File: src/rtl/mem_access_pkg.sv
// Shared op codes, FSM states and op-decode helpers for the MEM-stage
// load/store unit (mem_access_unit, mem_lane_fmt).
package mem_access_pkg;

    typedef enum logic [2:0] {
        OP_LW  = 3'b000,
        OP_LH  = 3'b001,
        OP_LHU = 3'b010,
        OP_LB  = 3'b011,
        OP_LBU = 3'b100,
        OP_SW  = 3'b101,
        OP_SH  = 3'b110,
        OP_SB  = 3'b111
    } op_e;

    typedef enum logic {
        ST_IDLE = 1'b0,
        ST_WB   = 1'b1
    } state_e;

    function automatic logic is_store(op_e op);
        return (op == OP_SW) || (op == OP_SH) || (op == OP_SB);
    endfunction

    function automatic logic is_sub_word(op_e op);
        return (op == OP_SH) || (op == OP_SB);
    endfunction

    function automatic logic is_half(op_e op);
        return (op == OP_LH) || (op == OP_LHU) || (op == OP_SH);
    endfunction

    function automatic logic is_byte(op_e op);
        return (op == OP_LB) || (op == OP_LBU) || (op == OP_SB);
    endfunction

    function automatic logic is_signed(op_e op);
        return (op == OP_LH) || (op == OP_LB);
    endfunction

    // Byte offset inside the word; halves and words are force-aligned.
    function automatic logic [1:0] lane_off(op_e op, logic [1:0] a);
        if (is_byte(op)) return a;
        if (is_half(op)) return {a[1], 1'b0};
        return 2'b00;
    endfunction

endpackage

File: src/rtl/mem_access_if.sv
// Pipeline-side request/load bus plus data-memory strobes of the MEM unit.
// slave = the unit, master = pipeline and data memory.
interface mem_access_if #(
    parameter int ADDR_W = 32
);
    logic              req_valid;
    logic              req_ready;
    logic [2:0]        req_op;
    logic [ADDR_W-1:0] req_addr;
    logic [31:0]       req_wdata;
    logic              load_valid;
    logic [31:0]       load_data;
    logic              misalign;
    logic              dm_mem_read;
    logic              dm_mem_write;
    logic [31:0]       dm_address;
    logic [31:0]       dm_write_data;
    logic [31:0]       dm_read_data;

    modport slave (
        input  req_valid, req_op, req_addr, req_wdata, dm_read_data,
        output req_ready, load_valid, load_data, misalign,
        output dm_mem_read, dm_mem_write, dm_address, dm_write_data
    );

    modport master (
        output req_valid, req_op, req_addr, req_wdata, dm_read_data,
        input  req_ready, load_valid, load_data, misalign,
        input  dm_mem_read, dm_mem_write, dm_address, dm_write_data
    );
endinterface

File: src/rtl/mem_lane_fmt.sv
// Combinational byte-lane formatter: extract+extend for loads and
// lane merge for sub-word stores. BIG_ENDIAN selects lane numbering.
module mem_lane_fmt
    import mem_access_pkg::*;
#(
    parameter bit BIG_ENDIAN = 1'b0
) (
    input  op_e         i_op,
    input  logic [1:0]  i_off,
    input  logic [31:0] i_rdata,
    input  logic [31:0] i_wdata,
    output logic [31:0] o_load,
    output logic [31:0] o_merge
);

    logic [1:0]  w_lane;
    logic [4:0]  w_sh;
    logic [31:0] w_shifted;
    logic [31:0] w_mask;
    logic        w_sx;

    // Map the byte offset to a bit position, then extract or merge there.
    always_comb begin
        w_lane    = i_off;
        if (BIG_ENDIAN) begin
            if (is_byte(i_op))      w_lane = ~i_off;
            else if (is_half(i_op)) w_lane = 2'd2 - i_off;
            else                    w_lane = 2'd0;
        end
        w_sh      = {w_lane, 3'b000};
        w_shifted = i_rdata >> w_sh;
        w_sx      = 1'b0;
        o_load    = w_shifted;
        if (is_byte(i_op)) begin
            w_sx   = is_signed(i_op) & w_shifted[7];
            o_load = {{24{w_sx}}, w_shifted[7:0]};
        end else if (is_half(i_op)) begin
            w_sx   = is_signed(i_op) & w_shifted[15];
            o_load = {{16{w_sx}}, w_shifted[15:0]};
        end
        w_mask    = is_byte(i_op) ? 32'h0000_00FF : 32'h0000_FFFF;
        w_mask    = w_mask << w_sh;
        o_merge   = (i_rdata & ~w_mask) | ((i_wdata << w_sh) & w_mask);
    end

endmodule

File: src/rtl/mem_access_unit.sv
// MEM-stage load/store front end with 2-cycle RMW for SH/SB.
// Define MISALIGN_TRAP_EN to trap misaligned requests instead of aligning.
module mem_access_unit
    import mem_access_pkg::*;
#(
    parameter int ADDR_W     = 32,
    parameter bit BIG_ENDIAN = 1'b0
) (
    input logic         clk,
    input logic         rst,
    mem_access_if.slave bus
);

    state_e      r_state;
    state_e      w_state_nxt;
    logic        r_load_valid;
    logic [31:0] r_load_data;
    logic        r_misalign;
    logic [31:0] r_merge;
    logic [31:0] r_waddr;

    op_e         w_op;
    logic [31:0] w_addr32;
    logic [31:0] w_waddr;
    logic [1:0]  w_off;
    logic        w_acc;
    logic        w_mis;
    logic        w_ld_done;
    logic        w_mis_pulse;
    logic        w_rmw;
    logic [31:0] w_load;
    logic [31:0] w_merge;

    assign w_op     = op_e'(bus.req_op);
    assign w_addr32 = 32'(bus.req_addr);
    assign w_waddr  = {w_addr32[31:2], 2'b00};
    assign w_off    = lane_off(w_op, w_addr32[1:0]);
    assign w_acc    = bus.req_valid && (r_state == ST_IDLE) && !rst;

`ifdef MISALIGN_TRAP_EN
    assign w_mis = (is_half(w_op) && w_addr32[0]) ||
                   ((w_op == OP_LW || w_op == OP_SW) &&
                    (w_addr32[1:0] != 2'b00));
`else
    assign w_mis = 1'b0;
`endif

    mem_lane_fmt #(
        .BIG_ENDIAN (BIG_ENDIAN)
    ) u_fmt (
        .i_op    (w_op),
        .i_off   (w_off),
        .i_rdata (bus.dm_read_data),
        .i_wdata (bus.req_wdata),
        .o_load  (w_load),
        .o_merge (w_merge)
    );

    assign bus.req_ready  = (r_state == ST_IDLE);
    assign bus.load_valid = r_load_valid;
    assign bus.load_data  = r_load_data;
    assign bus.misalign   = r_misalign;

    // Next state, memory strobes and register-load enables.
    always_comb begin
        w_state_nxt       = r_state;
        bus.dm_mem_read   = 1'b0;
        bus.dm_mem_write  = 1'b0;
        bus.dm_address    = w_waddr;
        bus.dm_write_data = bus.req_wdata;
        w_ld_done         = 1'b0;
        w_mis_pulse       = 1'b0;
        w_rmw             = 1'b0;
        case (r_state)
            ST_IDLE: begin
                if (w_acc) begin
                    if (w_mis) begin
                        w_mis_pulse = 1'b1;
                    end else if (!is_store(w_op)) begin
                        bus.dm_mem_read = 1'b1;
                        w_ld_done       = 1'b1;
                    end else if (!is_sub_word(w_op)) begin
                        bus.dm_mem_write = 1'b1;
                    end else begin
                        bus.dm_mem_read = 1'b1;
                        w_rmw           = 1'b1;
                        w_state_nxt     = ST_WB;
                    end
                end
            end
            ST_WB: begin
                bus.dm_mem_write  = !rst;
                bus.dm_address    = r_waddr;
                bus.dm_write_data = r_merge;
                w_state_nxt       = ST_IDLE;
            end
            default: w_state_nxt = ST_IDLE;
        endcase
    end

    // State register.
    always_ff @(posedge clk or posedge rst) begin
        if (rst) r_state <= ST_IDLE;
        else     r_state <= w_state_nxt;
    end

    // Load result, trap pulse and RMW merge holding registers.
    always_ff @(posedge clk or posedge rst) begin
        if (rst) begin
            r_load_valid <= 1'b0;
            r_load_data  <= 32'd0;
            r_misalign   <= 1'b0;
            r_merge      <= 32'd0;
            r_waddr      <= 32'd0;
        end else begin
            r_load_valid <= w_ld_done;
            r_misalign   <= w_mis_pulse;
            if (w_ld_done) r_load_data <= w_load;
            if (w_rmw) begin
                r_merge <= w_merge;
                r_waddr <= w_waddr;
            end
        end
    end

endmodule

File: src/flat_wrapper.sv
// flat-port wrapper written by rule: the top's interface ports become plain ports
module mem_access_unit_flat import mem_access_pkg::*;
#(
    parameter int ADDR_W     = 32,
    parameter bit BIG_ENDIAN = 1'b0
)
  (clk, rst, bus_req_valid, bus_req_op, bus_req_addr, bus_req_wdata, bus_dm_read_data, bus_req_ready, bus_load_valid, bus_load_data, bus_misalign, bus_dm_mem_read, bus_dm_mem_write, bus_dm_address, bus_dm_write_data);
  mem_access_if #(.ADDR_W(ADDR_W)) bus_i ();
  input logic clk;
  input logic rst;
  input wire logic [$bits(bus_i.req_valid)-1:0] bus_req_valid;
  input wire logic [$bits(bus_i.req_op)-1:0] bus_req_op;
  input wire logic [$bits(bus_i.req_addr)-1:0] bus_req_addr;
  input wire logic [$bits(bus_i.req_wdata)-1:0] bus_req_wdata;
  input wire logic [$bits(bus_i.dm_read_data)-1:0] bus_dm_read_data;
  output wire logic [$bits(bus_i.req_ready)-1:0] bus_req_ready;
  output wire logic [$bits(bus_i.load_valid)-1:0] bus_load_valid;
  output wire logic [$bits(bus_i.load_data)-1:0] bus_load_data;
  output wire logic [$bits(bus_i.misalign)-1:0] bus_misalign;
  output wire logic [$bits(bus_i.dm_mem_read)-1:0] bus_dm_mem_read;
  output wire logic [$bits(bus_i.dm_mem_write)-1:0] bus_dm_mem_write;
  output wire logic [$bits(bus_i.dm_address)-1:0] bus_dm_address;
  output wire logic [$bits(bus_i.dm_write_data)-1:0] bus_dm_write_data;
  assign bus_i.req_valid = bus_req_valid;
  assign bus_i.req_op = bus_req_op;
  assign bus_i.req_addr = bus_req_addr;
  assign bus_i.req_wdata = bus_req_wdata;
  assign bus_i.dm_read_data = bus_dm_read_data;
  assign bus_req_ready = bus_i.req_ready;
  assign bus_load_valid = bus_i.load_valid;
  assign bus_load_data = bus_i.load_data;
  assign bus_misalign = bus_i.misalign;
  assign bus_dm_mem_read = bus_i.dm_mem_read;
  assign bus_dm_mem_write = bus_i.dm_mem_write;
  assign bus_dm_address = bus_i.dm_address;
  assign bus_dm_write_data = bus_i.dm_write_data;
  mem_access_unit #(.ADDR_W(ADDR_W), .BIG_ENDIAN(BIG_ENDIAN)) u_core (.clk(clk), .rst(rst), .bus(bus_i));
endmodule
File: config.mk
export PLATFORM = ihp-sg13g2
export DESIGN_NAME = mem_access_unit_flat
export DESIGN_NICKNAME = d
export VERILOG_FILES = /design/src/rtl/mem_access_pkg.sv /design/src/rtl/mem_access_if.sv /design/src/rtl/mem_lane_fmt.sv /design/src/rtl/mem_access_unit.sv /design/src/flat_wrapper.sv
export SDC_FILE = /design/constraint.sdc
export NUM_CORES = 1
export LEC_CHECK = 0
export ABC_AREA = 0
export ABC_CLOCK_PERIOD_IN_PS = 3500
export BUFFER_PORTS_ARGS = -buffer_cell sg13g2_buf_2
export CORE_MARGIN = 17
export CORE_UTILIZATION = 25
export CTS_BUF_LIST = sg13g2_buf_2 sg13g2_buf_4 sg13g2_buf_8
export DETAILED_ROUTE_END_ITERATION = 10
export PLACE_DENSITY_LB_ADDON = 0.08
export REMOVE_ABC_BUFFERS = 1
export SYNTH_ARGS = -nofsm -noshare
export SYNTH_HDL_FRONTEND = slang
export SYNTH_HIERARCHICAL = 1
export SYNTH_SLANG_ARGS = --single-unit
File: constraint.sdc
create_clock -name clk -period 3.5 [get_ports clk]
set_input_delay 0.175 -clock clk [delete_from_list [all_inputs] [get_ports clk]]
set_output_delay 0.175 -clock clk [all_outputs]
set_load 0.02 [all_outputs]
==> results of run 1 <==
## registers in the layout (all words and copies together) (netlist names)
name	flops
u_core/bus.load_data	32
u_core/bus.load_valid	1
u_core/r_merge	32
u_core/r_state	1
u_core/r_waddr	30
## per-stage QoR
step / setup WS [ns] / cells / hold slack [ns]
5_1_grt: 1.33 / 762 / 0.0909
4_1_cts: 1.45 / 762 / 0.120
6_report: 1.57 / 762 / 0.141
3_5_place_dp: 1.38 / 745 / 0.309
2_1_floorplan: 0.543 / 490 / 0.299
3_3_place_gp: 1.45 / 745 / 0.310
## layout make-up
class,count,area (um^2)
Multi-Input combinational cell,369,5180
Timing Repair Buffer,255,2220
Tie cell,3,21.8
Clock buffer,17,401
Inverter,22,123
Sequential cell,96,4700
Fill cell,2853,29600
## layout by cell type (no fill, tap or decap), types with 2 or more instances in the layout
| cell type | synthesis | routed |
|---|---|---|
| a21oi_1 | 9 | 9 |
| a21oi_2 | 2 | 2 |
| a221oi_1 | 8 | 8 |
| a22oi_1 | 8 | 8 |
| and2_1 | 17 | 17 |
| buf_1 | 10 | 55 |
| buf_2 | 8 | 199 |
| buf_8 | 7 | 17 |
| dfrbpq_1 | 96 | 96 |
| inv_1 | 20 | 20 |
| inv_2 | 2 | 2 |
| mux2_1 | 194 | 194 |
| nand2_1 | 45 | 45 |
| nand2b_1 | 2 | 2 |
| nor2_1 | 8 | 8 |
| nor2_2 | 2 | 2 |
| nor2b_1 | 3 | 3 |
| nor2b_2 | 3 | 3 |
| nor3_2 | 2 | 2 |
| o21ai_1 | 56 | 56 |
| tielo | 1 | 3 |
| xor2_1 | 2 | 2 |
## layer usage
metal	vias up	GRT usage [%]	routed length [um]
Metal1	2409	-	-
Metal2	2173	14.1	13800
Metal3	25	12.1	14600
Metal4	0	0	232
Metal5	-	0	0
## power groups by stage
stage	Combinational (mW)	Sequential (mW)	Clock, mW
floorplan	0.343	1.94	0
global placement	0.617	1.93	0
detailed placement	0.615	1.93	0
CTS	0.620	1.92	0.677
global route	0.667	1.94	0.720
finish	0.610	1.91	0.658
## worst max path at each step
stage	startpoint	end	slack [ns]
after floorplan	rst	u_core/r_merge[0]	0.54
after CTS	u_core/r_state	bus_dm_write_data[30]	1.45
after global placement	bus_req_op[2]	u_core/bus.load_data[9]	1.45
final	u_core/r_state	bus_dm_write_data[30]	1.57
after global routing	u_core/r_state	bus_dm_address[21]	1.33
after detailed placement	bus_req_op[2]	u_core/bus.load_data[9]	1.38
## kinds of logic after synthesis
family,Yosys count
xor gates and xnor gates,2
other,1
AOI/OAI and AO/OA,84
and+or+nand+nor,88
buffers and inverters,60
muxes,195
DFF,96
==> results.toml, run 1 <==
[critical_path]
crit_buf_inv = 5
crit_family = "buffers and inverters"
worstPathArrival_ns = 1.76
max_stage_delay_ns = 0.26
cp.depth = 6
path_class = "register to output pin"
crit_path_start_kind = "register"
endpoint_kind = "output pin"
crit_slowest_cell = "buf_1"
r2r-start = "u_core/r_state"
worstPathCellList = "buf_1, buf_1, buf_1, buf_1, mux2_1, buf_2"
r2r-end = "u_core/r_merge[1]"
rrSetupSlack_ns = 1.88
crit_fanout = 8
cpMostUsedCell = "buf_1"
cp.required_ns = 3.32
r2r_cells = 6

[die]
rows = 54
core_um2 = 42200
die_y_um = 241
nWellTaps = 0
start_util_pct = 25.5
ios = 203
die_w_um = 241
fp.dieArea_um2 = 58300

[final_layout]
final_util_pct = 29.9
drive_above_1_share_pct = 30.2
nets = 866
fin_area_um2 = 12600
antenna_cells = 0
syn_to_final_growth_pct = 17.6

[timing]
worstMarginPinSlew_ns = 0.436
fin_crit_ns = 1.93
tns_ns = 0
relSlewSlack_pct = 82.6
fmax_mhz = 517
fin_crit_sh_pct = 55.2
drv_fanout = 1
clock_skew_ns = 0.00926
hold_viol = 0
setup_viol = 0
drv_slew = 0
rsz0062_at_grt = "false"

[yosys]
yosysSeqAreaShare_pct = 43.7
synth_flop_cell = "dfrbpq_1"
synth_xor_area_share_pct = 0.270
mappedNetlistArea_um2 = 10800
synthMuxAreaShare_pct = 33.1
synth.distinct_cells = 32
synth.avg_cell_area_um2 = 20.4
synth_cells = 526
synth_common_cells = "194 x mux2_1, 96 x dfrbpq_1, 56 x o21ai_1"
synth_comb_area_leader = "multiplexers"
synthSimpleGateAreaFrac_pct = 7.02
synth-seq-cells = 96
synth.top_cell.area_share_pct = 43.7
yosys-top-cells-area = "dfrbpq_1 44%, mux2_1 33%, o21ai_1 4.7%, buf_16 3.4%, nand2_1 3.0%"
synth_most_common_cell = "mux2_1"
synth_compound_area_share_pct = 7.76
synth.yosys.warnings = 5
yosys.area.top_type = "dfrbpq_1"

[detailed_routing]
dr.pass1.iters = 4
drt_iter0_markers = 157
vias = 4607
wl_per_cell_um = 37.5
wirelength_um = 28600
via_per_inst = 6.05
remaining_drc_errors = 0
ant_nets = 0

[placed_design]
place.gp.congestion = 0.519
dpl_cell_area_um2 = 12200
hpwlAfterDp_um = 23500
port_buffers = 199

[power]
clockPowerShare_pct = 20.7
p_total_mw = 3.18
power_leakage_nw = 1910
ir_drop_uv = 3020
p_per_area_nw_per_um2 = 251
intPower_mw = 2.48
p_switching_mw = 0.692
pwr-share-comb_pct = 19.2
switching_share_pct = 21.8
seqPwrFrac_pct = 60.1

[clock_tree]
path_clk_slew_ns = 0.03
cts_tree = "built"
cts_max_level = 4
clk_latency_ns = 0.24
post-cts-setup-buffers = 0
cts.sinks = 96
cts-root-buf = "buf_8"
cts_buffer_depth = 2
cts_hold_buf = 0
cts-resized-gates = 0
cts-buffers-inserted = 17

[global_route]
grt_pass1_vias = 5250
antenna_found_initial = 0
grt_max_degree = 17
grt_util_all_layers_pct = 6.52
grt_overflow = 0
grt_first_pass_wirelength_um = 41500

[worst_hold_path]
hp-start = "bus_req_addr[5]"
whs_path_depth = 2
holdPathEnd = "u_core/r_waddr[5]"
hold_class = "primary input to register"

[outcome]
status = "complete, but fails checks"
failed_checks = "fanout limit"

[flow_run]
cap_violations = 0
Note: power is estimated with default switching activity, not from simulation.
==> inputs of run 2 (changes only) <==
ABC_CLOCK_PERIOD_IN_PS = 1700   (was 3500)
clock period = 1.7 ns   (was 3.5 ns; I/O delays follow)
==> run 2 against run 1 <==
The run still ends with fanout limit unresolved. Clock power is 100% higher. Sequential share of layout area is 0.96 points lower. Final area is 2.7% higher. Power is 110% higher. Clock-buffer cell count stayed put. Utilization is 0.79 points higher. Clock skew is 0.0051 ns lower. Wire length is 4.6% higher. Critical endpoint is now bus_dm_address[26].
==> results.toml, run 2 (synthesized netlist as in run 1, its figures left out) <==
[die]
core_um2 = 42200
start_util_pct = 25.5
die_y_um = 241
nWellTaps = 0
die_w_um = 241
fp.dieArea_um2 = 58300
rows = 54
ios = 203

[global_route]
grt_first_pass_wirelength_um = 43100
grt_pass1_vias = 5352
grt_max_degree = 17
antenna_found_initial = 0
grt_util_all_layers_pct = 6.79
grt_overflow = 0

[timing]
clock_skew_ns = 0.00416
hold_ws_ns = 0.0543
rsz0062_at_grt = "false"
relSlewSlack_pct = 88.4
setup_viol = 0
hold_viol = 0
fin_crit_sh_pct = 87.1
drv_fanout = 1
drv_slew = 0
worstMarginPinSlew_ns = 0.291
fmax_mhz = 676
fin_crit_ns = 1.48

[worst_hold_path]
hold_class = "primary input to register"

[detailed_routing]
metal3_length_um = 14700
wl_metal2_um = 15000
via_per_inst = 6.06
ant_nets = 0
remaining_drc_errors = 0
drt_iter0_markers = 180
highest_layer = "Metal4"
wl_metal4_um = 284
wirelength_um = 29900
wl_per_cell_um = 38.0
vias = 4772
dr.pass1.iters = 4

[clock_tree]
path_clk_slew_ns = 0.03
clk_latency_ns = 0.24
cts_tree = "built"
cts_hold_buf = 0
cts-buffers-inserted = 17
cts_max_level = 4
post-cts-setup-buffers = 0
cts-resized-gates = 0
cts.sinks = 96
cts-root-buf = "buf_8"
cts_buffer_depth = 2

[placed_design]
hpwlAfterDp_um = 24600
port_buffers = 199
place_inst = 770
place.gp.congestion = 0.514
dpl_cell_area_um2 = 12600

[final_layout]
drive_above_1_share_pct = 32.0
antenna_cells = 0
final_util_pct = 30.7
nets = 891
fin_cells = 787
fin_area_um2 = 13000
syn_to_final_growth_pct = 20.7
layout_common_cells = "210 x buf_2, 194 x mux2_1, 96 x dfrbpq_1"
final_common_cell = "buf_2"

[critical_path]
max_stage_delay_ns = 0.25
crit_slowest_cell = "buf_1"
worstPathArrival_ns = 1.40
worstPathCellList = "buf_4, buf_1, buf_1, mux2_1, buf_2"
path_class = "register to output pin"
crit_path_start_kind = "register"
cpMostUsedCell = "buf_1"
endpoint_kind = "output pin"
crit_fanout = 8
cp.required_ns = 1.62

[power]
ir_drop_uv = 9660
power_leakage_nw = 1900
p_per_area_nw_per_um2 = 505

[outcome]
failed_checks = "fanout limit"
status = "complete, but fails checks"

[flow_run]
cap_violations = 0
run 2: cell types whose count changed in the layout (fill, tap and decap cells not counted):
| cell | before | now |
|---|---|---|
| buf_2 | 199 | 210 |
| buf_8 | 17 | 23 |
| buf_4 | 1 | 6 |
| buf_1 | 55 | 58 |
run 2: through the flow:
step / setup TNS, ns / power [mW] / worst slack, ns
final: 0 / 6.56 / 0.220
after global routing: 0 / 6.87 / 0.0753
after CTS: 0 / 6.65 / 0.159
after detailed placement: 0 / 5.29 / 0.0733
after global placement: 0 / 5.29 / 0.119
after floorplan: -133.67 / 4.71 / -1.17
run 2: critical path: cells and delay by family (launching register included):
| kind | cells | cell delay (ns) |
|---|---|---|
| flops | 1 | 0.24 |
| buf+inv | 4 | 0.71 |
| mux | 1 | 0.21 |
run 2: path summary, 6_finish.rpt:
path	startpoint	end	slack, ns	depth (start not counted)
setup reg to reg	u_core/r_state	u_core/r_waddr[23]	0.42	5
hold / removal	bus_req_addr[12]	u_core/r_waddr[12]	0.05	2
hold reg to reg	u_core/r_merge[12]	u_core/r_merge[12]	0.32	1
setup / recovery	u_core/r_state	bus_dm_address[26]	0.22	5
min in group asynchronous	rst	u_core/bus.load_data[14]	0.44	3
max in group asynchronous	rst	u_core/r_waddr[20]	0.63	5
run 2: layout make-up:
cell class                      instances  area [um^2]
Clock buffer                           17          401
Inverter                               22          123
Timing Repair Buffer                  280         2550
Fill cell                            2826        29200
Sequential cell                        96         4700
Multi-Input combinational cell        369         5180
Tie cell                                3         21.8
run 2: power breakdown:
| part | internal, mW | switching, mW |
|---|---|---|
| Combinational | 0.676 | 0.621 |
| Sequential | 3.74 | 0.197 |
| Clock | 0.729 | 0.595 |
run 2: routing by layer:
layer | up-vias | global-route usage, %
Metal1 | 2461 | -
Metal2 | 2272 | 15.3
Metal3 | 39 | 12.1
Metal4 | 0 | 0
Metal5 | - | 0
==> inputs of run 3 (changes only) <==
--- a/config.mk
+++ b/config.mk
@@ -10,3 +10,2 @@
 export BUFFER_PORTS_ARGS = -buffer_cell sg13g2_buf_2
-export CORE_MARGIN = 17
 export CORE_UTILIZATION = 25
==> constraint.sdc (replaced) <==
create_clock -name clk -period 1.7 [get_ports clk]
set_input_delay 0.17 -clock clk [delete_from_list [all_inputs] [get_ports clk]]
set_output_delay 0.17 -clock clk [all_outputs]
set_load 0.02 [all_outputs]
==> run 3 against run 2 <==
Register-to-register slack improved by 0.06 ns. Wire length is 0.50% lower. Power rose by 0.17%. Cell count rose by 0.38%. Highest routed layer unchanged. Hold slack gained 0.081 ns. Fmax up 2.0%. Sequential cell count unchanged. Non-clock buffer count is 3 higher. Setup slack gained 0.029 ns. Critical path depth unchanged. The flow still finishes with violations (fanout limit).
==> results.toml, run 3 (synthesized netlist as in run 1, its figures left out) <==
[power]
power_leakage_nw = 1900
p_total_mw = 6.57
p_per_area_nw_per_um2 = 505
ir_drop_uv = 7850

[timing]
finalWorstSetupSlack_ns = 0.248
hold_viol = 0
clock_skew_ns = 0.00393
fmax_mhz = 689
fin_crit_ns = 1.45
drv_fanout = 1
fin_crit_sh_pct = 85.4
drv_slew = 0
setup_viol = 0
worstMarginPinSlew_ns = 0.316
rsz0062_at_grt = "false"
relSlewSlack_pct = 87.4

[critical_path]
max_stage_delay_ns = 0.23
endpoint_kind = "output pin"
crit_slowest_cell = "dfrbpq_1"
r2r-end = "u_core/r_merge[3]"
crit_fanout = 8
cp-startpoint = "u_core/r_state"
r2r_cells = 5
crit_buf_inv = 4
r2r-start = "u_core/r_state"
worstPathCellList = "buf_4, buf_1, buf_1, mux2_1, buf_2"
path_class = "register to output pin"
cp.required_ns = 1.53
cpMostUsedCell = "buf_1"
rrSetupSlack_ns = 0.48
crit_path_start_kind = "register"
crit_family = "buffers and inverters"
worstPathArrival_ns = 1.28

[detailed_routing]
wl_metal4_um = 163
ant_nets = 0
wl_per_cell_um = 37.7
via_per_inst = 6.06
wirelength_um = 29800
dr.pass1.iters = 4
metal3_length_um = 15000
drt_iter0_markers = 188
remaining_drc_errors = 0
vias = 4789
wl_metal2_um = 14600

[clock_tree]
cts_buffer_depth = 2
cts_tree = "built"
cts.sinks = 96
cts-buffers-inserted = 17
post-cts-setup-buffers = 0
path_clk_slew_ns = 0.03
cts-root-buf = "buf_8"
cts_hold_buf = 0
cts_max_level = 4
cts-resized-gates = 0
clk_latency_ns = 0.23

[final_layout]
nets = 894
multi_input_area_um2 = 5180
fin_cells = 790
final_common_cell = "buf_2"
final_util_pct = 30.8
regArea_um2 = 4700
layout_common_cells = "216 x buf_2, 194 x mux2_1, 96 x dfrbpq_1"
fillerInstances = 2819
fin_area_um2 = 13000
drive_above_1_share_pct = 32.8
syn_to_final_growth_pct = 21.1
antenna_cells = 0

[global_route]
grt_first_pass_wirelength_um = 42700
grt_pass1_vias = 5445
grt_util_all_layers_pct = 6.68
grt_overflow = 0
antenna_found_initial = 0
grt_max_degree = 17

[worst_hold_path]
holdPathEnd = "u_core/r_waddr[25]"
hp-start = "bus_req_addr[25]"
whs_path_depth = 2
hold_class = "primary input to register"

[placed_design]
place.gp.congestion = 0.525
dpl_cell_area_um2 = 12600
place_ws_ns = 0.0104
port_buffers = 199
place_inst = 773
hpwlAfterDp_um = 24700

[outcome]
status = "complete, but fails checks"
failed_checks = "fanout limit"

[die]
die_w_um = 242
rows = 54
core_um2 = 42200
start_util_pct = 25.5
die_y_um = 242
fp.dieArea_um2 = 58800
ios = 203
nWellTaps = 0

[flow_run]
cap_violations = 0
run 3: cell count changes in the layout (fill, tap and decap cells not counted):
cell	delta
buf_4	+1
buf_1	-4
buf_2	+6
run 3: how the worst max path moves through the flow:
stage	to	slack, ns	cells past startpoint
global placement	u_core/bus.load_data[13]	0.03	11
floorplan	u_core/r_merge[0]	-1.25	3
finish	bus_dm_write_data[8]	0.25	5
global route	bus_dm_write_data[8]	0.11	5
CTS	bus_dm_write_data[8]	0.19	5
detailed placement	u_core/bus.load_data[13]	0.01	11
run 3: layout make-up:
type | instances | share of cell area, %
timing repair buffer | 283 | 19.9
inverter | 22 | 0.948
tie | 3 | 0.167
sequential | 96 | 36.1
multi-input combinational | 369 | 39.8
clock buffer | 17 | 3.08
run 3: metal layers:
layer | share of wire (%) | vias to the layer above | track usage [%]
Metal1 | - | 2473 | -
Metal2 | 49 | 2280 | 14.6
Metal3 | 50 | 36 | 12.3
Metal4 | 0.55 | 0 | 0
Metal5 | 0 | - | 0
run 3: where the power goes:
group	total, mW	internal [mW]	switching [mW]
logic	1.30	0.678	0.620
registers	3.94	3.74	0.205
clock network	1.33	0.729	0.595
total	6.57	5.15	1.42
run 3: per-stage QoR:
step	hold WS (ns)	setup TNS (ns)
final	0.135	0
after global routing	0.0977	0
after global placement	0.309	0
after CTS	0.107	0
after detailed placement	0.310	0
after floorplan	0.299	-150.25
